Note: the PDK is modified. The flow below ran on ASAP7 with modified .lib files, in which the cells' delays, pin capacitances and power were randomly rescaled. The results are therefore not those of the original ASAP7. The other PDK files (.lef, .gds, wire RC) are unchanged.

===== config.mk =====
export PLATFORM = asap7
export DESIGN_NAME = inst_encoder_flat
export DESIGN_NICKNAME = d
export VERILOG_FILES = /design/src/rtl/inst_encoder_pkg.sv /design/src/rtl/inst_encoder_if.sv /design/src/rtl/inst_pack.sv /design/src/rtl/inst_encoder.sv /design/src/flat_wrapper.sv
export SDC_FILE = /design/constraint.sdc
export NUM_CORES = 1
export LEC_CHECK = 0
export BC_NLDM_LIB_FILES = /design/modified/asap7sc7p5t_AO_RVT_FF_nldm_211120.lib /design/modified/asap7sc7p5t_INVBUF_RVT_FF_nldm_220122.lib /design/modified/asap7sc7p5t_OA_RVT_FF_nldm_211120.lib /design/modified/asap7sc7p5t_SIMPLE_RVT_FF_nldm_211120.lib /design/modified/asap7sc7p5t_SEQ_RVT_FF_nldm_220123.lib
export BUFFER_PORTS_ARGS = -buffer_cell BUFx2_ASAP7_75t_R
export CAP_MARGIN = 20
export CORE_MARGIN = 1
export CORE_UTILIZATION = 47
export CORNER = BC
export CTS_BUF_LIST = BUFx8_ASAP7_75t_R BUFx16f_ASAP7_75t_R
export CTS_CLUSTER_DIAMETER = 10
export DETAILED_ROUTE_END_ITERATION = 6
export PLACE_DENSITY = 0.82
export SYNTH_ARGS = -nofsm -noshare
export SYNTH_HDL_FRONTEND = slang
export SYNTH_SLANG_ARGS = --single-unit
export TNS_END_PERCENT = 10

===== constraint.sdc =====
# times in ps, capacitances in fF
create_clock -name clk -period 620 [get_ports clk]
set_input_delay 31 -clock clk [delete_from_list [all_inputs] [get_ports clk]]
set_output_delay 31 -clock clk [all_outputs]
set_load 2 [all_outputs]

===== src/rtl/inst_encoder_pkg.sv =====
// Shared types and constants for the RV32I instruction encoder:
// format codes, FSM states, the NOP word and immediate range limits.
package inst_encoder_pkg;

  typedef enum logic [2:0] {
    FMT_R = 3'd0,
    FMT_I = 3'd1,
    FMT_S = 3'd2,
    FMT_B = 3'd3,
    FMT_U = 3'd4,
    FMT_J = 3'd5
  } fmt_e;

  typedef enum logic [1:0] {
    ST_IDLE = 2'd0,
    ST_ENC  = 2'd1,
    ST_OUT  = 2'd2
  } state_e;

  localparam logic [31:0] NOP_INST = 32'h0000_0013;

  localparam logic signed [31:0] IMM12_MIN = -32'sd2048;
  localparam logic signed [31:0] IMM12_MAX = 32'sd2047;
  localparam logic signed [31:0] IMM13_MIN = -32'sd4096;
  localparam logic signed [31:0] IMM13_MAX = 32'sd4094;
  localparam logic signed [31:0] IMM21_MIN = -32'sd1048576;
  localparam logic signed [31:0] IMM21_MAX = 32'sd1048574;

  typedef struct packed {
    logic [2:0]         fmt;
    logic [6:0]         opcode;
    logic [4:0]         rd;
    logic [4:0]         rs1;
    logic [4:0]         rs2;
    logic [2:0]         funct3;
    logic [6:0]         funct7;
    logic signed [31:0] imm;
  } req_t;

endpackage


===== src/rtl/inst_encoder_if.sv =====
// Request/response handshake bundle of the instruction encoder.
// master = request source and word sink, slave = encoder.
interface inst_encoder_if;
  logic               in_valid;
  logic               in_ready;
  logic [2:0]         fmt;
  logic [6:0]         opcode;
  logic [4:0]         rd;
  logic [4:0]         rs1;
  logic [4:0]         rs2;
  logic [2:0]         funct3;
  logic [6:0]         funct7;
  logic signed [31:0] imm;
  logic               out_valid;
  logic               out_ready;
  logic [31:0]        out_inst;
  logic [31:0]        out_addr;
  logic               out_err;
  logic [7:0]         err_cnt;

  modport master (
    output in_valid, fmt, opcode, rd, rs1, rs2, funct3, funct7, imm, out_ready,
    input  in_ready, out_valid, out_inst, out_addr, out_err, err_cnt
  );

  modport slave (
    input  in_valid, fmt, opcode, rd, rs1, rs2, funct3, funct7, imm, out_ready,
    output in_ready, out_valid, out_inst, out_addr, out_err, err_cnt
  );
endinterface


===== src/rtl/inst_pack.sv =====
// Combinational RV32I field packing and immediate range check.
// An unencodable request yields the NOP word with o_err set.
module inst_pack
  import inst_encoder_pkg::*;
(
  input  req_t        i_req,
  output logic [31:0] o_inst,
  output logic        o_err
);

  logic [31:0] w_word;
  logic        w_bad;

  function automatic logic in_range(logic signed [31:0] v,
                                    logic signed [31:0] lo,
                                    logic signed [31:0] hi);
    return (v >= lo) && (v <= hi);
  endfunction

  always_comb begin
    w_word = '0;
    w_bad  = 1'b0;
    case (fmt_e'(i_req.fmt))
      FMT_R: w_word = {i_req.funct7, i_req.rs2, i_req.rs1, i_req.funct3, i_req.rd, i_req.opcode};
      FMT_I: begin
        w_word = {i_req.imm[11:0], i_req.rs1, i_req.funct3, i_req.rd, i_req.opcode};
        w_bad  = !in_range(i_req.imm, IMM12_MIN, IMM12_MAX);
      end
      FMT_S: begin
        w_word = {i_req.imm[11:5], i_req.rs2, i_req.rs1, i_req.funct3, i_req.imm[4:0], i_req.opcode};
        w_bad  = !in_range(i_req.imm, IMM12_MIN, IMM12_MAX);
      end
      FMT_B: begin
        w_word = {i_req.imm[12], i_req.imm[10:5], i_req.rs2, i_req.rs1, i_req.funct3,
                  i_req.imm[4:1], i_req.imm[11], i_req.opcode};
        w_bad  = i_req.imm[0] || !in_range(i_req.imm, IMM13_MIN, IMM13_MAX);
      end
      FMT_U: begin
        w_word = {i_req.imm[31:12], i_req.rd, i_req.opcode};
        w_bad  = (i_req.imm[11:0] != 12'd0);
      end
      FMT_J: begin
        w_word = {i_req.imm[20], i_req.imm[10:1], i_req.imm[11], i_req.imm[19:12], i_req.rd, i_req.opcode};
        w_bad  = i_req.imm[0] || !in_range(i_req.imm, IMM21_MIN, IMM21_MAX);
      end
      default: w_bad = 1'b1;
    endcase
  end

  assign o_err  = w_bad;
  assign o_inst = w_bad ? NOP_INST : w_word;

endmodule


===== src/rtl/inst_encoder.sv =====
// Instruction encoder: IDLE -> ENC -> OUT handshake FSM around inst_pack,
// with a write-address counter and a saturating error counter.
module inst_encoder
  import inst_encoder_pkg::*;
#(
  parameter logic [31:0] BASE_ADDR = 32'h0000_0000,
  parameter logic [31:0] ADDR_STEP = 32'd4
) (
  input  logic         clk,
  input  logic         rst_n,
  inst_encoder_if.slave bus
);

  state_e      r_state;
  state_e      w_state_nxt;
  req_t        r_req_p0;
  logic [31:0] w_inst;
  logic        w_err;
  logic [31:0] r_inst_p1;
  logic [31:0] r_addr_p1;
  logic        r_err_p1;
  logic [31:0] r_cnt;
  logic [7:0]  r_err_cnt;
  logic        w_accept;
  logic        w_done;

  assign w_accept = bus.in_valid && (r_state == ST_IDLE);
  assign w_done   = bus.out_ready && (r_state == ST_OUT);

  always_ff @(posedge clk or negedge rst_n) begin
    if (!rst_n) r_state <= ST_IDLE;
    else        r_state <= w_state_nxt;
  end

  always_comb begin
    w_state_nxt = r_state;
    case (r_state)
      ST_IDLE: if (w_accept) w_state_nxt = ST_ENC;
      ST_ENC:  w_state_nxt = ST_OUT;
      ST_OUT:  if (w_done) w_state_nxt = ST_IDLE;
      default: w_state_nxt = ST_IDLE;
    endcase
  end

  always_comb begin
    bus.in_ready  = (r_state == ST_IDLE);
    bus.out_valid = (r_state == ST_OUT);
  end

  // Stage p0: request capture on accept; contents only matter in ENC.
  always_ff @(posedge clk) begin
    if (w_accept) begin
      r_req_p0 <= '{fmt: bus.fmt, opcode: bus.opcode, rd: bus.rd, rs1: bus.rs1,
                    rs2: bus.rs2, funct3: bus.funct3, funct7: bus.funct7, imm: bus.imm};
    end
  end

  inst_pack u_pack (
    .i_req  (r_req_p0),
    .o_inst (w_inst),
    .o_err  (w_err)
  );

  // Stage p1: encoded word held through OUT; counters move on the output handshake.
  always_ff @(posedge clk or negedge rst_n) begin
    if (!rst_n) begin
      r_inst_p1 <= '0;
      r_err_p1  <= 1'b0;
      r_addr_p1 <= BASE_ADDR;
      r_cnt     <= BASE_ADDR;
      r_err_cnt <= '0;
    end else begin
      if (r_state == ST_ENC) begin
        r_inst_p1 <= w_inst;
        r_err_p1  <= w_err;
        r_addr_p1 <= r_cnt;
      end
      if (w_done) begin
        if (!r_err_p1)                r_cnt     <= r_cnt + ADDR_STEP;
        else if (r_err_cnt != 8'hFF)  r_err_cnt <= r_err_cnt + 8'd1;
      end
    end
  end

  assign bus.out_inst = r_inst_p1;
  assign bus.out_err  = r_err_p1;
  assign bus.out_addr = r_addr_p1;
  assign bus.err_cnt  = r_err_cnt;

endmodule

===== src/flat_wrapper.sv =====
// flat-port wrapper written by rule: the top's interface ports become plain ports
module inst_encoder_flat import inst_encoder_pkg::*;
#(
  parameter logic [31:0] BASE_ADDR = 32'h0000_0000,
  parameter logic [31:0] ADDR_STEP = 32'd4
)
  (clk, rst_n, bus_in_valid, bus_fmt, bus_opcode, bus_rd, bus_rs1, bus_rs2, bus_funct3, bus_funct7, bus_imm, bus_out_ready, bus_in_ready, bus_out_valid, bus_out_inst, bus_out_addr, bus_out_err, bus_err_cnt);
  inst_encoder_if bus_i ();
  input  logic clk;
  input  logic rst_n;
  input wire logic [$bits(bus_i.in_valid)-1:0] bus_in_valid;
  input wire logic [$bits(bus_i.fmt)-1:0] bus_fmt;
  input wire logic [$bits(bus_i.opcode)-1:0] bus_opcode;
  input wire logic [$bits(bus_i.rd)-1:0] bus_rd;
  input wire logic [$bits(bus_i.rs1)-1:0] bus_rs1;
  input wire logic [$bits(bus_i.rs2)-1:0] bus_rs2;
  input wire logic [$bits(bus_i.funct3)-1:0] bus_funct3;
  input wire logic [$bits(bus_i.funct7)-1:0] bus_funct7;
  input wire logic [$bits(bus_i.imm)-1:0] bus_imm;
  input wire logic [$bits(bus_i.out_ready)-1:0] bus_out_ready;
  output wire logic [$bits(bus_i.in_ready)-1:0] bus_in_ready;
  output wire logic [$bits(bus_i.out_valid)-1:0] bus_out_valid;
  output wire logic [$bits(bus_i.out_inst)-1:0] bus_out_inst;
  output wire logic [$bits(bus_i.out_addr)-1:0] bus_out_addr;
  output wire logic [$bits(bus_i.out_err)-1:0] bus_out_err;
  output wire logic [$bits(bus_i.err_cnt)-1:0] bus_err_cnt;
  assign bus_i.in_valid = bus_in_valid;
  assign bus_i.fmt = bus_fmt;
  assign bus_i.opcode = bus_opcode;
  assign bus_i.rd = bus_rd;
  assign bus_i.rs1 = bus_rs1;
  assign bus_i.rs2 = bus_rs2;
  assign bus_i.funct3 = bus_funct3;
  assign bus_i.funct7 = bus_funct7;
  assign bus_i.imm = bus_imm;
  assign bus_i.out_ready = bus_out_ready;
  assign bus_in_ready = bus_i.in_ready;
  assign bus_out_valid = bus_i.out_valid;
  assign bus_out_inst = bus_i.out_inst;
  assign bus_out_addr = bus_i.out_addr;
  assign bus_out_err = bus_i.out_err;
  assign bus_err_cnt = bus_i.err_cnt;
  inst_encoder #(.BASE_ADDR(BASE_ADDR), .ADDR_STEP(ADDR_STEP)) u_core (.clk(clk), .rst_n(rst_n), .bus(bus_i));
endmodule

===== asap7_excerpts/config.mk =====
# Some lines of asap7/config.mk
# A value set with ?= is a default, which the design's own settings replace.
export DONT_USE_CELLS          = *x1p*_ASAP7* *xp*_ASAP7*
export DONT_USE_CELLS          += SDF* ICG*
export PLACE_DENSITY ?= 0.60
export MIN_ROUTING_LAYER       ?= M2
export MIN_CLK_ROUTING_LAYER   ?= M4
export MAX_ROUTING_LAYER       ?= M7

===== asap7_excerpts/tech.lef =====
# Some lines of asap7/lef/asap7_tech_1x_201209.lef
LAYER M1
  TYPE ROUTING ;
  DIRECTION VERTICAL ;
  PITCH 0.036 ;
  WIDTH 0.018 ;
END M1
LAYER M2
  TYPE ROUTING ;
  DIRECTION HORIZONTAL ;
  WIDTH 0.018 ;
  PITCH 0.045 0.036 ;
END M2
LAYER M3
  TYPE ROUTING ;
  DIRECTION VERTICAL ;
  PITCH 0.036 ;
  WIDTH 0.018 ;
END M3
LAYER M4
  TYPE ROUTING ;
  DIRECTION HORIZONTAL ;
  PITCH 0.048 ;
  WIDTH 0.024 ;
END M4
LAYER M5
  TYPE ROUTING ;
  DIRECTION VERTICAL ;
  PITCH 0.048 ;
  WIDTH 0.024 ;
END M5
LAYER M6
  TYPE ROUTING ;
  DIRECTION HORIZONTAL ;
  PITCH 0.064 ;
  WIDTH 0.032 ;
END M6
LAYER M7
  TYPE ROUTING ;
  DIRECTION VERTICAL ;
  PITCH 0.064 ;
  WIDTH 0.032 ;
  TYPE ROUTING ;
  DIRECTION VERTICAL ;
END M7
# Some lines of asap7/lef/asap7sc7p5t_28_R_1x_220121a.lef
SITE asap7sc7p5t
  CLASS CORE ;
  SIZE 0.054 BY 0.270 ;
END asap7sc7p5t

===== asap7_excerpts/setRC.tcl =====
# Some lines of asap7/setRC.tcl
# kohm/um and fF/um, for estimates until the routed wires are extracted.
set_layer_rc -layer M2 -resistance 4.62311E-02 -capacitance 1.84542E-01
set_layer_rc -layer M3 -resistance 3.63251E-02 -capacitance 1.53955E-01
set_layer_rc -layer M4 -resistance 2.03083E-02 -capacitance 1.89434E-01
set_layer_rc -layer M5 -resistance 1.93005E-02 -capacitance 1.71593E-01
set_layer_rc -layer M6 -resistance 1.18619E-02 -capacitance 1.76146E-01
set_layer_rc -layer M7 -resistance 1.25311E-02 -capacitance 1.47030E-01
set_wire_rc -signal -resistance 3.23151E-02 -capacitance 1.73323E-01
set_wire_rc -clock -resistance 5.13971E-02 -capacitance 1.44549E-01

===== asap7_excerpts/modified/cells.lib =====
/* modified .lib (not the original values) */
/* An excerpt, not the whole library; the values are the modified ones that the flow read. It holds,
   for a selection of cell families, the type with the most total area after synthesis of run 1. It
   also covers part of the worst setup path after synthesis of run 1. Some of that path's arcs have
   their delay table, with only the index points near the path's slews and loads. The other tables
   are samples, cut to their first index points. All files have the units and conditions of the
   first. Other cells, attributes and tables are omitted. */
/* /design/modified/asap7sc7p5t_AO_RVT_FF_nldm_211120.lib (modified) */
library (asap7sc7p5t_AO_RVT_FF_nldm_211120) {
  delay_model : table_lookup;
  capacitive_load_unit (1,ff);
  leakage_power_unit : "1pW";
  time_unit : "1ps";
  voltage_unit : "1V";
  nom_voltage : 0.77;
  lu_table_template (delay_template_7x7_x1) {
    variable_1 : input_net_transition;
    variable_2 : total_output_net_capacitance;
  }
  power_lut_template (power_template_7x7_x1) {
    variable_1 : input_transition_time;
    variable_2 : total_output_net_capacitance;
  }
  cell (AO21x1_ASAP7_75t_R) {
    area : 0.08748;
    leakage_power () {
      value : 50.8494;
    }
    pin (Y) {
      direction : output;
      function : "(A1 * A2) + (B)";
      timing () {
        related_pin : "A1";
        timing_sense : positive_unate;
        timing_type : combinational;
        cell_rise (delay_template_7x7_x1) {
          index_1 ("5, 10");
          index_2 ("0.72, 1.44, 2.88");
          values ( \
            "17.5969, 20.8431, 26.6576", \
            "18.8498, 22.1014, 27.9082" \
          );
        }
      }
      internal_power () {
        related_pin : "B";
        when : "(!A1 * !A2)";
        rise_power (power_template_7x7_x1) {
          index_1 ("5, 10");
          index_2 ("0.72, 1.44");
          values ( \
            "0.11958, 0.125206", \
            "0.113839, 0.118468" \
          );
        }
      }
    }
    pin (A1) {
      direction : input;
      capacitance : 0.669609;
    }
    pin (A2) {
      direction : input;
      capacitance : 0.684907;
    }
    pin (B) {
      direction : input;
      capacitance : 0.68522;
    }
  }
}
/* /design/modified/asap7sc7p5t_INVBUF_RVT_FF_nldm_220122.lib (modified) */
library (asap7sc7p5t_INVBUF_RVT_FF_nldm_211120) {
  lu_table_template (delay_template_7x7_x1) {
    variable_1 : input_net_transition;
    variable_2 : total_output_net_capacitance;
  }
  cell (BUFx2_ASAP7_75t_R) {
    area : 0.0729;
    leakage_power () {
      value : 40.8799;
    }
    pin (Y) {
      direction : output;
      function : "A";
    }
    pin (A) {
      direction : input;
      capacitance : 0.559731;
    }
  }
  cell (BUFx6f_ASAP7_75t_R) {
    area : 0.1458;
    pin (Y) {
      direction : output;
      function : "A";
      timing () {
        related_pin : "A";
        timing_sense : positive_unate;
        timing_type : combinational;
        cell_fall (delay_template_7x7_x1) {
          index_1 ("20, 40, 80");
          index_2 ("2.88, 5.76");
          values ( \
            "27.949, 30.744", \
            "35.453, 38.403", \
            "45.9787, 49.1866" \
          );
        }
      }
    }
    pin (A) {
      direction : input;
      capacitance : 1.29317;
    }
  }
  cell (INVx1_ASAP7_75t_R) {
    area : 0.04374;
    leakage_power () {
      value : 25.7668;
    }
    pin (Y) {
      direction : output;
      function : "!A";
      timing () {
        related_pin : "A";
        timing_sense : negative_unate;
        timing_type : combinational;
        cell_rise (delay_template_7x7_x1) {
          index_1 ("5, 10, 20");
          index_2 ("0.72, 1.44");
          values ( \
            "7.51617, 10.3741", \
            "9.65508, 12.8077", \
            "12.6821, 16.8697" \
          );
        }
      }
    }
    pin (A) {
      direction : input;
      capacitance : 0.717902;
    }
  }
}
/* /design/modified/asap7sc7p5t_OA_RVT_FF_nldm_211120.lib (modified) */
library (asap7sc7p5t_OA_RVT_FF_nldm_211120) {
  lu_table_template (delay_template_7x7_x1) {
    variable_1 : input_net_transition;
    variable_2 : total_output_net_capacitance;
  }
  cell (OA21x2_ASAP7_75t_R) {
    area : 0.10206;
    leakage_power () {
      value : 56.8286;
    }
    pin (Y) {
      direction : output;
      function : "(A1 * B) + (A2 * B)";
      timing () {
        related_pin : "A1";
        timing_sense : positive_unate;
        timing_type : combinational;
        cell_rise (delay_template_7x7_x1) {
          index_1 ("5, 10");
          index_2 ("1.44, 2.88");
          values ( \
            "16.4113, 19.0666", \
            "17.9448, 20.6007" \
          );
        }
      }
    }
    pin (A1) {
      direction : input;
      capacitance : 0.896618;
    }
    pin (A2) {
      direction : input;
      capacitance : 0.94031;
    }
    pin (B) {
      direction : input;
      capacitance : 0.922665;
    }
  }
}
/* /design/modified/asap7sc7p5t_SIMPLE_RVT_FF_nldm_211120.lib (modified) */
library (asap7sc7p5t_SIMPLE_RVT_FF_nldm_250407) {
  lu_table_template (delay_template_7x7) {
    variable_1 : input_net_transition;
    variable_2 : total_output_net_capacitance;
  }
  power_lut_template (power_template_7x7) {
    variable_1 : input_transition_time;
    variable_2 : total_output_net_capacitance;
  }
  cell (AND2x2_ASAP7_75t_R) {
    area : 0.08748;
    cell_leakage_power : 68.5421;
    leakage_power () {
      value : 68.5421;
    }
    pin (Y) {
      direction : output;
      function : "(A * B)";
      timing () {
        related_pin : "A";
        timing_sense : positive_unate;
        timing_type : combinational;
        cell_rise (delay_template_7x7) {
          index_1 ("5, 10, 20");
          index_2 ("1.44, 2.88, 5.76");
          values ( \
            "19.6441, 23.0078, 28.8101", \
            "20.9553, 24.3158, 30.1105", \
            "23.2954, 26.6736, 32.4855" \
          );
        }
      }
    }
    pin (A) {
      direction : input;
      capacitance : 0.576838;
    }
    pin (B) {
      direction : input;
      capacitance : 0.588551;
    }
  }
  cell (NAND2x1_ASAP7_75t_R) {
    area : 0.08748;
    cell_leakage_power : 70.8321;
    leakage_power () {
      value : 70.8321;
    }
    pin (Y) {
      direction : output;
      function : "(!A) + (!B)";
      timing () {
        related_pin : "A";
        timing_sense : negative_unate;
        timing_type : combinational;
        cell_rise (delay_template_7x7) {
          index_1 ("5, 10, 20");
          index_2 ("0.72, 1.44, 2.88");
          values ( \
            "12.8732, 16.197, 22.6578", \
            "15.594, 18.9376, 25.4425", \
            "20.4085, 24.3869, 31.1482" \
          );
        }
      }
    }
    pin (A) {
      direction : input;
      capacitance : 1.30557;
    }
    pin (B) {
      direction : input;
      capacitance : 1.30747;
    }
  }
  cell (NOR2x1_ASAP7_75t_R) {
    area : 0.08748;
    cell_leakage_power : 26.6063;
    leakage_power () {
      value : 26.6063;
    }
    pin (Y) {
      direction : output;
      function : "(!A * !B)";
      timing () {
        related_pin : "A";
        timing_sense : negative_unate;
        timing_type : combinational;
        cell_rise (delay_template_7x7) {
          index_1 ("5, 10, 20");
          index_2 ("0.72, 1.44");
          values ( \
            "13.2483, 16.9369", \
            "15.628, 19.4343", \
            "18.6938, 23.232" \
          );
        }
      }
      internal_power () {
        related_pin : "B";
        rise_power (power_template_7x7) {
          index_1 ("5, 10, 20");
          index_2 ("0.72, 1.44");
          values ( \
            "0.349666, 0.357747", \
            "0.340682, 0.347383", \
            "0.339094, 0.342494" \
          );
        }
      }
    }
    pin (A) {
      direction : input;
      capacitance : 1.57969;
    }
    pin (B) {
      direction : input;
      capacitance : 1.60108;
    }
  }
  cell (OR3x1_ASAP7_75t_R) {
    area : 0.08748;
    cell_leakage_power : 64.0699;
    leakage_power () {
      value : 64.0699;
    }
    pin (Y) {
      direction : output;
      function : "(A) + (B) + (C)";
    }
    pin (A) {
      direction : input;
      capacitance : 0.673306;
    }
    pin (B) {
      direction : input;
      capacitance : 0.631583;
    }
    pin (C) {
      direction : input;
      capacitance : 0.665656;
    }
  }
  cell (OR4x1_ASAP7_75t_R) {
    area : 0.10206;
    pin (Y) {
      direction : output;
      function : "(A) + (B) + (C) + (D)";
      timing () {
        related_pin : "B";
        timing_sense : positive_unate;
        timing_type : combinational;
        cell_fall (delay_template_7x7) {
          index_1 ("20, 40, 80");
          index_2 ("0.72, 1.44, 2.88, 5.76");
          values ( \
            "35.9471, 39.7906, 46.0929, 56.7164", \
            "41.106, 45.099, 51.4967, 62.264", \
            "49.2521, 53.3262, 59.8838, 70.8695" \
          );
        }
      }
    }
    pin (A) {
      direction : input;
      capacitance : 0.676638;
    }
    pin (B) {
      direction : input;
      capacitance : 0.632054;
    }
    pin (C) {
      direction : input;
      capacitance : 0.630704;
    }
    pin (D) {
      direction : input;
      capacitance : 0.649356;
    }
  }
  cell (OR5x1_ASAP7_75t_R) {
    area : 0.11664;
    pin (Y) {
      direction : output;
      function : "(A) + (B) + (C) + (D) + (E)";
      timing () {
        related_pin : "E";
        timing_sense : positive_unate;
        timing_type : combinational;
        cell_fall (delay_template_7x7) {
          index_1 ("40, 80, 160");
          index_2 ("0.72, 1.44");
          values ( \
            "48.4758, 52.7431", \
            "52.5096, 56.9101", \
            "58.2418, 62.8347" \
          );
        }
      }
    }
    pin (A) {
      direction : input;
      capacitance : 0.58436;
    }
    pin (B) {
      direction : input;
      capacitance : 0.538152;
    }
    pin (C) {
      direction : input;
      capacitance : 0.536088;
    }
    pin (D) {
      direction : input;
      capacitance : 0.536506;
    }
    pin (E) {
      direction : input;
      capacitance : 0.578498;
    }
  }
  cell (TIEHIx1_ASAP7_75t_R) {
    area : 0.04374;
    cell_leakage_power : 0.415126;
    leakage_power () {
      value : 0.415126;
    }
    pin (H) {
      direction : output;
      function : "1";
    }
  }
  cell (XOR2x2_ASAP7_75t_R) {
    area : 0.16038;
    cell_leakage_power : 107.25;
    leakage_power () {
      value : 107.25;
    }
    pin (Y) {
      direction : output;
      function : "(A * !B) + (!A * B)";
      timing () {
        related_pin : "B";
        timing_sense : non_unate;
        timing_type : combinational;
        cell_rise (delay_template_7x7) {
          index_1 ("5, 10, 20, 40");
          index_2 ("1.44, 2.88");
          values ( \
            "46.0872, 51.1665", \
            "49.2607, 54.3545", \
            "55.0035, 60.0929", \
            "63.5953, 68.662" \
          );
        }
      }
    }
    pin (A) {
      direction : input;
      capacitance : 0.946035;
    }
    pin (B) {
      direction : input;
      capacitance : 1.02765;
    }
  }
}
/* /design/modified/asap7sc7p5t_SEQ_RVT_FF_nldm_220123.lib (modified) */
library (asap7sc7p5t_SEQ_RVT_FF_nldm_220123) {
  lu_table_template (delay_template_7x7) {
    variable_1 : input_net_transition;
    variable_2 : total_output_net_capacitance;
  }
  power_lut_template (passive_power_template_7x1) {
    variable_1 : input_transition_time;
  }
  cell (DFFASRHQNx1_ASAP7_75t_R) {
    area : 0.37908;
    leakage_power () {
      value : 116.309;
    }
    pin (QN) {
      direction : output;
      function : "IQN";
      timing () {
        related_pin : "CLK";
        timing_sense : non_unate;
        timing_type : rising_edge;
        cell_fall (delay_template_7x7) {
          index_1 ("5, 10");
          index_2 ("0.72, 1.44");
          values ( \
            "70.4882, 78.0506", \
            "73.4454, 81.0173" \
          );
        }
      }
    }
    pin (CLK) {
      direction : input;
      capacitance : 0.709444;
      internal_power () {
        when : "(!D * !RESETN * !SETN * !QN)";
        rise_power (passive_power_template_7x1) {
          index_1 ("5, 10, 20");
          values ( \
            "0.19401, 0.191203, 0.188484" \
          );
        }
      }
    }
    pin (D) {
      direction : input;
      capacitance : 0.879035;
    }
    pin (RESETN) {
      direction : input;
      capacitance : 1.1321;
    }
    pin (SETN) {
      direction : input;
      capacitance : 1.64189;
    }
    ff (IQN,IQNN) {
      clear : "!SETN";
      clocked_on : "CLK";
      next_state : "!D";
      preset : "!RESETN";
    }
  }
}

Results with the modified .lib:
Cells and area after synthesis of run 1, for the excerpt's cell types
{"lib_cell": "DFFASRHQNx1", "n": 103, "area_um2": 39.045}
{"lib_cell": "AO21x1", "n": 77, "area_um2": 6.736}
{"lib_cell": "NOR2x1", "n": 72, "area_um2": 6.299}
{"lib_cell": "NAND2x1", "n": 53, "area_um2": 4.636}
{"lib_cell": "INVx1", "n": 97, "area_um2": 4.243}
{"lib_cell": "XOR2x2", "n": 25, "area_um2": 4.010}
{"lib_cell": "BUFx2", "n": 48, "area_um2": 3.499}
{"lib_cell": "OA21x2", "n": 32, "area_um2": 3.266}
{"lib_cell": "OR3x1", "n": 29, "area_um2": 2.537}
{"lib_cell": "OR4x1", "n": 16, "area_um2": 1.633}
{"lib_cell": "AND2x2", "n": 16, "area_um2": 1.400}
{"lib_cell": "OR5x1", "n": 5, "area_um2": 0.583}
{"lib_cell": "BUFx6f", "n": 2, "area_um2": 0.292}
{"lib_cell": "TIEHIx1", "n": 1, "area_um2": 0.044}
{"lib_cell": "other types (21)", "n": 173, "area_um2": 33.242}
{"lib_cell": "all cells", "n": 749, "area_um2": 111.464}

Worst setup path after synthesis of run 1, arc by arc
Ideal clock, no wire load.
{"block": "synth_launch", "path_kind": "register to register", "launch_clock_arrival_ps": 0.0}
{"lib_cell": "DFFASRHQNx1", "arc": "CLK -> QN", "edge_in_out": "rise -> fall", "input_transition_ps": 0.0, "output_load_fF": 1.29, "arc_delay_ps": 73.5, "t_out_ps": 73.5}
{"lib_cell": "BUFx6f", "arc": "A -> Y", "edge_in_out": "fall -> fall", "input_transition_ps": 34.9, "output_load_fF": 5.16, "arc_delay_ps": 35.8, "t_out_ps": 109.3}
{"lib_cell": "OR4x2", "arc": "B -> Y", "edge_in_out": "fall -> fall", "input_transition_ps": 15.0, "output_load_fF": 4.30, "arc_delay_ps": 50.6, "t_out_ps": 159.9}
{"lib_cell": "OR4x1", "arc": "B -> Y", "edge_in_out": "fall -> fall", "input_transition_ps": 27.1, "output_load_fF": 1.83, "arc_delay_ps": 43.4, "t_out_ps": 203.3}
{"lib_cell": "OR5x1", "arc": "D -> Y", "edge_in_out": "fall -> fall", "input_transition_ps": 21.2, "output_load_fF": 4.53, "arc_delay_ps": 62.9, "t_out_ps": 266.3}
{"lib_cell": "OR5x1", "arc": "E -> Y", "edge_in_out": "fall -> fall", "input_transition_ps": 41.1, "output_load_fF": 1.02, "arc_delay_ps": 50.4, "t_out_ps": 316.6}
{"lib_cell": "XOR2x2", "arc": "B -> Y", "edge_in_out": "fall -> rise", "input_transition_ps": 18.7, "output_load_fF": 0.88, "arc_delay_ps": 52.3, "t_out_ps": 368.9}
{"block": "synth_path_end", "arrival_ps": 368.9, "required_ps": 590.2, "setup_slack_ps": 221.3}

Results with the modified .lib:
==> run_results.csv, run 1 <==
group,metric,value,unit
worst_setup_path,r2r_slack,173,ps
floorplanning,dieHeight,17.4,um
worst_setup_path,slowest_stage,"DFFASRHQNx1",
synth,synthArstFlopShare,60.6,%
timing,layout_setup_ws,173,ps
synth,synth.most_common_cell,"DFFASRHQNx1",
clock_tree,clockRootBuffer,"BUFx8",
synth,synth_top_area_share,35.0,%
floorplanning,io-pin-count,146,
synth,yosysSeqAreaShare,52.6,%
worst_setup_path,cp_max_fo,6,
timing,rsz0062_at_grt,"false",
timing,setup_viol,0,
synth,synth_warnings,1,
clock_tree,clock_path_buffers,2,
finish,drive_gt1_share,40.9,%
routing,dr_wl_m3,1240,um
finish,syn_to_final_growth,34.3,%
worst_setup_path,slowest_delay,121,ps
synth,ys_types,35,
synth,syn-cell-area,111,um^2
hold_path,hp-class,"in2async",
clock_tree,cts_resized,0,
place,place.port_buffers,143,
timing,drv_slew,27,
synth,synthCells,749,
finish,layout.nets,1250,
clock_tree,cts.sinks,170,
synth,synth_top_area_cell,"DFFASRHQNx1",
synth,synth_top_flop_cell,"DFFASRHQNx1",
power_and_ir_drop,irDropWorstVdd,3.75,mV
worst_setup_path,r2r_cells,5,
worst_setup_path,crit_top_cell,"OR5x1",
floorplanning,start_util,48.1,%
clock_tree,clk_latency,105,ps
routing,drt_iter0_drc,195,
synth,synth_seq_cells,170,
status,outcome,"finished with violations",
timing,period_needed,447,ps
timing,holdWs,-25.6,ps
routing,via_count,8433,
routing,dr.pass1.iters,4,
worst_setup_path,critical-path-top-delay-family,"simple AND/OR/NAND/NOR gates",
global_routing,grt_pass1_vias,8022,
clock_tree,tritoncts,"done",
routing,ant_nets,0,
clock_tree,cts_setup_buffers,0,
clock_tree,numCtsBuffers,17,
run,drv_cap,0,
power_and_ir_drop,p_comb_share,46.0,%
timing,finalSetupTns,0,ps
power_and_ir_drop,p_sw_share,46.1,%
finish,register_area,58.6,um^2
worst_setup_path,worstPathRequired,698,ps
power_and_ir_drop,power_leakage,47.2,nW
synth,syn_avg_cell_area,0.149,um^2
routing,m2_length,830,um
place,dp.cells,1064,
timing,skew,8.81,ps
finish,diodes,0,
timing,finalCritPeriodShare,72.0,%
routing,viasPerCell,6.47,
clock_tree,cts_max_level,4,
power_and_ir_drop,power.total,1.97,mW
timing,max_freq,2.24,GHz
finish,fin_cells,1304,
power_and_ir_drop,seqPwrFrac,28.8,%
worst_setup_path,r2r_start,"u_core.r_cnt[9]",
timing,worstMarginPinSlew,343,ps
global_routing,grt_first_pass_wirelength,3900,um
place,gp_congestion,0.572,
timing,finalHoldViolCount,14,
worst_setup_path,cp-end-kind,"flip-flop",
finish,fill_cells,1045,
worst_setup_path,crit_buf_inv,0,
global_routing,grt_max_degree,76,
synth,synthTopCellsByCount,"103 x DFFASRHQNx1, 97 x INVx1, 77 x AO21x1",
timing,maxSlewHeadroom,-7.19,%
power_and_ir_drop,power.density,13100,nW/um^2
floorplanning,num_rows,56,
status,violations,"negative hold slack, max-slew violations",
synth,synth_area_leaders,"DFFASRHQNx1 35%, DFFHQNx1 18%, AO21x1 6.0%, NOR2x1 5.7%, NAND2x1 4.2%",
power_and_ir_drop,p_sw,0.906,mW
routing,routed_wl,2390,um
routing,drc,0,
global_routing,grt.total_usage,9.88,%
place,dp_hpwl,1560,um
power_and_ir_drop,p_int,1.06,mW
routing,wl_m4,242,um
worst_setup_path,cp_data_arrival_time,525,ps
worst_setup_path,crit_path_start_kind,"flip-flop",
power_and_ir_drop,clkPwrFrac,25.1,%
worst_setup_path,critPathKind,"reg2reg",
finish,final_util,64.6,%
floorplanning,die_area,303,um^2
floorplanning,core_area,232,um^2
floorplanning,die_w,17.4,um
global_routing,grt.overflow.total,0,
worst_setup_path,crit_chain,"OR4x2 > OR4x1 > OR5x1 > OR5x1 > XOR2x2",
clock_tree,clk_pin_slew,22,ps
worst_setup_path,r2r_end,"u_core.r_cnt[27]",
place,preCtsSetupSlack,187,ps
routing,post_drt_wl_per_cell,1.84,um
finish,multi_input_area,44.5,um^2
-- placed cells by master (no fill, tap or decap), drive strengths merged --
cell type  instances
AND2              16
AND3               3
AND4              10
AND5               1
AO21              77
AO211              1
AO22              27
AO222              4
AO31               1
AO32              11
AOI21              2
AOI211             1
AOI22              3
BUF              383
CKINVDC            1
DFFASRHQN        103
DFFHQN            67
INV              107
NAND2             53
NOR2              72
NOR3               2
OA21              32
OA221              1
OAI21             12
OAI22             10
OR2                3
OR3               29
OR4               17
OR5                5
TIEHI            103
TIELO              2
XNOR2              8
XOR2              25
-- metal layers --
| metal | GRT usage (%) | vias up | part of all wire, % |
|---|---|---|---|
| M4 | 2.91 | 100 | 10 |
| M7 | 0 | - | 0 |
| M6 | 0 | 0 | 0 |
| M3 | 20.7 | 526 | 52 |
| M1 | - | 3227 | - |
| M5 | 3.07 | 0 | 3.5 |
| M2 | 21.6 | 4580 | 35 |
-- through the flow --
stage,instance area (um^2),hold WS [ps]
after floorplan,116,-1.62
after global placement,127,34.7
after detailed placement,127,33.7
after CTS,150,3.26
after global routing,150,3.19
final,150,-25.6
-- what timing repair did --
item / in CTS / in global routing
endpoints found under the hold margin: 97 / 0
endpoints found under the setup margin: 0 / 0
hold buffers: 208 / 0
-- flip-flops by register name, indices dropped and copies added, names as in the netlist --
name,flops
u_core.bus.out_inst,32
u_core.r_req_p0,67
u_core.bus.out_err,1
u_core.r_state,2
u_core.r_cnt,30
u_core.bus.err_cnt,8
u_core.bus.out_addr,30
-- power groups by stage --
stage                     Clock, mW  Combinational, mW  Sequential [mW]
after floorplan                   0              0.679            0.537
after global placement            0              0.789            0.569
after detailed placement          0              0.799            0.572
after CTS                     0.495              0.896            0.564
after global routing          0.508              0.947            0.576
final                         0.494              0.905            0.567
-- kinds of logic (layout without fill, tap and decap cells) --
logic type | Yosys count | after routing | synth area share, %
AO/OA/AOI/OAI | 182 | 182 | 17.9
XOR/XNOR | 33 | 33 | 4.75
buffers and inverters | 151 | 491 | 7.52
flip-flops | 170 | 170 | 52.6
other | 2 | 105 | 0.0785
AND/OR/NAND/NOR | 211 | 211 | 17.2
-- final cells by class --
cell class                      instances  share of cell area [%]
Timing Repair Buffer                  362                    17.9
Clock inverter                         11                   0.847
Tie cell                              105                    3.07
Inverter                               97                    2.83
Sequential cell                       170                    39.1
Clock buffer                           21                    4.30
Tap cell                              112                    2.18
Multi-Input combinational cell        426                    29.7
-- worst max-delay path by stage --
stage	startpoint	endpoint	slack, ps	cells past startpoint
6_report	u_core.r_cnt[9]	u_core.r_cnt[27]	173	5
5_1_grt	u_core.r_cnt[9]	u_core.r_cnt[27]	167	5
4_1_cts	u_core.r_cnt[9]	u_core.r_cnt[27]	175	5
3_5_place_dp	u_core.r_cnt[9]	u_core.r_cnt[27]	187	5
3_3_place_gp	u_core.r_cnt[9]	u_core.r_cnt[27]	193	5
2_1_floorplan	u_core.r_cnt[10]	u_core.r_cnt[27]	221	6
-- worst reg2reg max path: stages, from the launching register on --
cell	delay (ps)
DFFASRHQNx1	121
OR4x2	75
OR4x1	50
OR5x1	67
OR5x1	53
XOR2x2	54
(Power assumes the default switching activity.)
==> inputs of run 2 (changes only) <==
ABC_AREA = 1   (was default)
clock period = 430 ps   (was 620 ps; I/O delays follow)
Results with the modified .lib:
==> run 2 against run 1 <==
The run now ends clean. Sequential power increased by 19%. Via count increased by 5.3%. Largest cell class unchanged. Wire length increased by 11%. Clock power increased by 38%. Cell area increased by 2.8%. Combinational power increased by 34%. Critical endpoint is now u_core.r_req_p0[23]. Critical path depth increased by 1. Clock-buffer cell count decreased by 2. Sequential share of layout area decreased by 1.1 points. Synthesized cell count increased by 4.8%. Flip-flop and latch count unchanged.
==> run_results.csv, run 2 <==
group,metric,value,unit
place,place.port_buffers,143,
routing,ant_nets,0,
place,dp_hpwl,1680,um
synth,synth_warnings,1,
global_routing,grt_pass1_vias,8576,
global_routing,grtUsagem4,3.43,%
timing,layout_setup_ws,5.05,ps
routing,drc,0,
synth,synth_top_area_share,34.6,%
floorplanning,die_w,17.5,um
routing,drt_iter0_drc,211,
routing,post_drt_wl_per_cell,1.92,um
finish,regMostFlops,"u_core.r_req_p0",
finish,syn_to_final_growth,36.5,%
timing,finalSetupTns,0,ps
power_and_ir_drop,p_comb_share,47.1,%
timing,finalCritPeriodShare,98.8,%
worst_setup_path,cp-end-kind,"flip-flop",
power_and_ir_drop,seqPwrFrac,26.3,%
floorplanning,core_area,238,um^2
power_and_ir_drop,p_sw_share,48.0,%
routing,via_count,8876,
place,gp_congestion,0.570,
floorplanning,io-pin-count,146,
clock_tree,cts_max_level,4,
synth,synth_top_area_cell,"DFFASRHQNx1",
global_routing,grt.total_usage,10.6,%
hold_path,hp-class,"in2reg",
worst_setup_path,worstPathRequired,518,ps
synth,synthCells,785,
finish,final_cell_mix,"377 x BUFx2, 136 x INVx1, 119 x AO21x1",
power_and_ir_drop,p_sw,1.23,mW
synth,synth_seq_cells,170,
finish,fin_cells,1388,
global_routing,grtUsagem3,24.0,%
clock_tree,clk_pin_slew,22,ps
floorplanning,dieHeight,17.5,um
timing,maxSlewHeadroom,44.3,%
finish,largest_register_ffs,67,
timing,period_needed,425,ps
finish,final_util,64.8,%
clock_tree,clock_path_buffers,2,
worst_setup_path,critPathKind,"reg2reg",
finish,layout.nets,1332,
finish,final_common_cell,"BUFx2",
synth,syn_avg_cell_area,0.144,um^2
synth,syn-cell-area,113,um^2
synth,synthArstFlopShare,60.6,%
place,preCtsSetupSlack,29.5,ps
worst_setup_path,crit_chain,"BUFx3 > AND3x4 > BUFx6f > NOR2x1 > AO21x1 > BUFx2",
global_routing,grt_first_pass_wirelength,4170,um
timing,setup_viol,0,
clock_tree,cts_setup_buffers,0,
routing,dr.pass1.iters,4,
finish,drive_gt1_share,41.8,%
global_routing,m2_usage,21.4,%
global_routing,grt.overflow.total,0,
synth,ys_types,41,
floorplanning,num_rows,57,
routing,routed_wl,2660,um
power_and_ir_drop,clkPwrFrac,26.6,%
routing,dr_wl_m3,1450,um
routing,wl_m4,265,um
clock_tree,tritoncts,"done",
place,dp.cells,1120,
timing,drv_slew,0,
synth,synthTopCellsByCount,"135 x INVx1, 119 x AO21x1, 103 x DFFASRHQNx1",
floorplanning,die_area,306,um^2
worst_setup_path,cp_max_fo,37,
global_routing,grt_busiest_layer,"M3",
clock_tree,clockRootBuffer,"BUFx8",
worst_setup_path,crit_path_start_kind,"flip-flop",
timing,worstMarginPinSlew,178,ps
timing,max_freq,2.35,GHz
floorplanning,start_util,47.4,%
status,outcome,"complete, no violations",
power_and_ir_drop,power.density,16700,nW/um^2
run,drv_cap,0,
clock_tree,numCtsBuffers,17,
worst_setup_path,slowest_stage,"DFFASRHQNx1",
routing,m2_length,851,um
timing,finalHoldViolCount,0,
routing,viasPerCell,6.39,
power_and_ir_drop,p_int,1.34,mW
synth,synth.most_common_cell,"INVx1",
worst_setup_path,cp_data_arrival_time,513,ps
power_and_ir_drop,power_leakage,49.8,nW
worst_setup_path,slowest_delay,93,ps
timing,rsz0062_at_grt,"true",
power_and_ir_drop,irDropWorstVdd,8.14,mV
clock_tree,cts.sinks,170,
synth,yosysSeqAreaShare,51.9,%
global_routing,grt_max_degree,47,
synth,synth_area_leaders,"DFFASRHQNx1 35%, DFFHQNx1 17%, AO21x1 9.2%, AND3x1 5.8%, INVx1 5.2%",
timing,skew,9.74,ps
clock_tree,clk_latency,107,ps
synth,synth_top_flop_cell,"DFFASRHQNx1",
finish,diodes,0,
-- run 2: cell types whose count changed after synthesis, sizes merged, moves of 28 or more --
cell   change
INV       +49
AO21      +42
OR3       -28
AND3      +75
NOR2      -32
NAND2     -32
-- run 2: worst max-delay path, delay by kind of cell (launching register included) --
family | cells | cell delay [ps]
buf+inv | 3 | 167
simple gates | 2 | 101
flops | 1 | 93
compound gates | 1 | 27
-- run 2: cell families (layout without fill, tap and decap cells) --
kind of cell | count (synthesis) | in the layout | synth area share [%]
AO/OA/AOI/OAI | 198 | 198 | 18.5
XOR/XNOR | 21 | 21 | 3.04
buffers and inverters | 189 | 575 | 9.33
flip-flops | 170 | 170 | 51.9
other | 2 | 105 | 0.0776
AND/OR/NAND/NOR | 205 | 205 | 17.1
-- run 2: final timing paths --
kind	startpoint	endpoint	slack [ps]	cells past startpoint
max	u_core.r_state[1]	u_core.r_req_p0[23]	5	6
min	bus_imm[10]	u_core.r_req_p0[10]	2	5
max reg2reg	u_core.r_state[1]	u_core.r_req_p0[23]	5	6
min reg2reg	u_core.r_req_p0[60]	u_core.bus.out_inst[3]	73	1
max in group asynchronous	rst_n	u_core.bus.out_inst[14]	362	5
min in group asynchronous	rst_n	u_core.bus.out_inst[7]	6	5
-- run 2: routing by layer --
| layer | vias to the layer above | share of wire [%] |
|---|---|---|
| M7 | - | 0 |
| M6 | 0 | 0 |
| M5 | 0 | 3.4 |
| M4 | 102 | 10 |
| M3 | 587 | 55 |
| M2 | 4789 | 32 |
| M1 | 3398 | - |
-- run 2: power by group through the flow --
stage               clock network (mW)  logic, mW  registers [mW]
finish                           0.684       1.21           0.677
global route                     0.704       1.26           0.686
CTS                              0.684       1.19           0.671
detailed placement                   0       1.08           0.680
global placement                     0       1.07           0.680
floorplan                            0      0.927           0.659
-- run 2: what timing repair did --
| action | 4_1_cts | 5_1_grt |
|---|---|---|
| hold buffers | 231 | 5 |
| endpoints found under the hold margin | 118 | 5 |
| endpoints found under the setup margin | 1 | 16 |
-- run 2: layout make-up --
class                           instances  area [um^2]
Multi-Input combinational cell        424         43.8
Timing Repair Buffer                  397         29.7
Clock inverter                         13         1.62
Sequential cell                       170         58.6
Fill cell                            1066         83.8
Clock buffer                           19         5.80
Tap cell                              114         3.32
Tie cell                              105         4.59
Inverter                              146         6.58
-- run 2: through the flow --
| step | power (mW) | hold slack [ps] | instance area [um^2] |
|---|---|---|---|
| 6_report | 2.57 | 1.89 | 154 |
| 3_5_place_dp | 1.76 | 36.2 | 129 |
| 2_1_floorplan | 1.59 | -11.1 | 117 |
| 4_1_cts | 2.55 | -5.54 | 154 |
| 3_3_place_gp | 1.75 | 37.4 | 129 |
| 5_1_grt | 2.65 | 0.0381 | 154 |
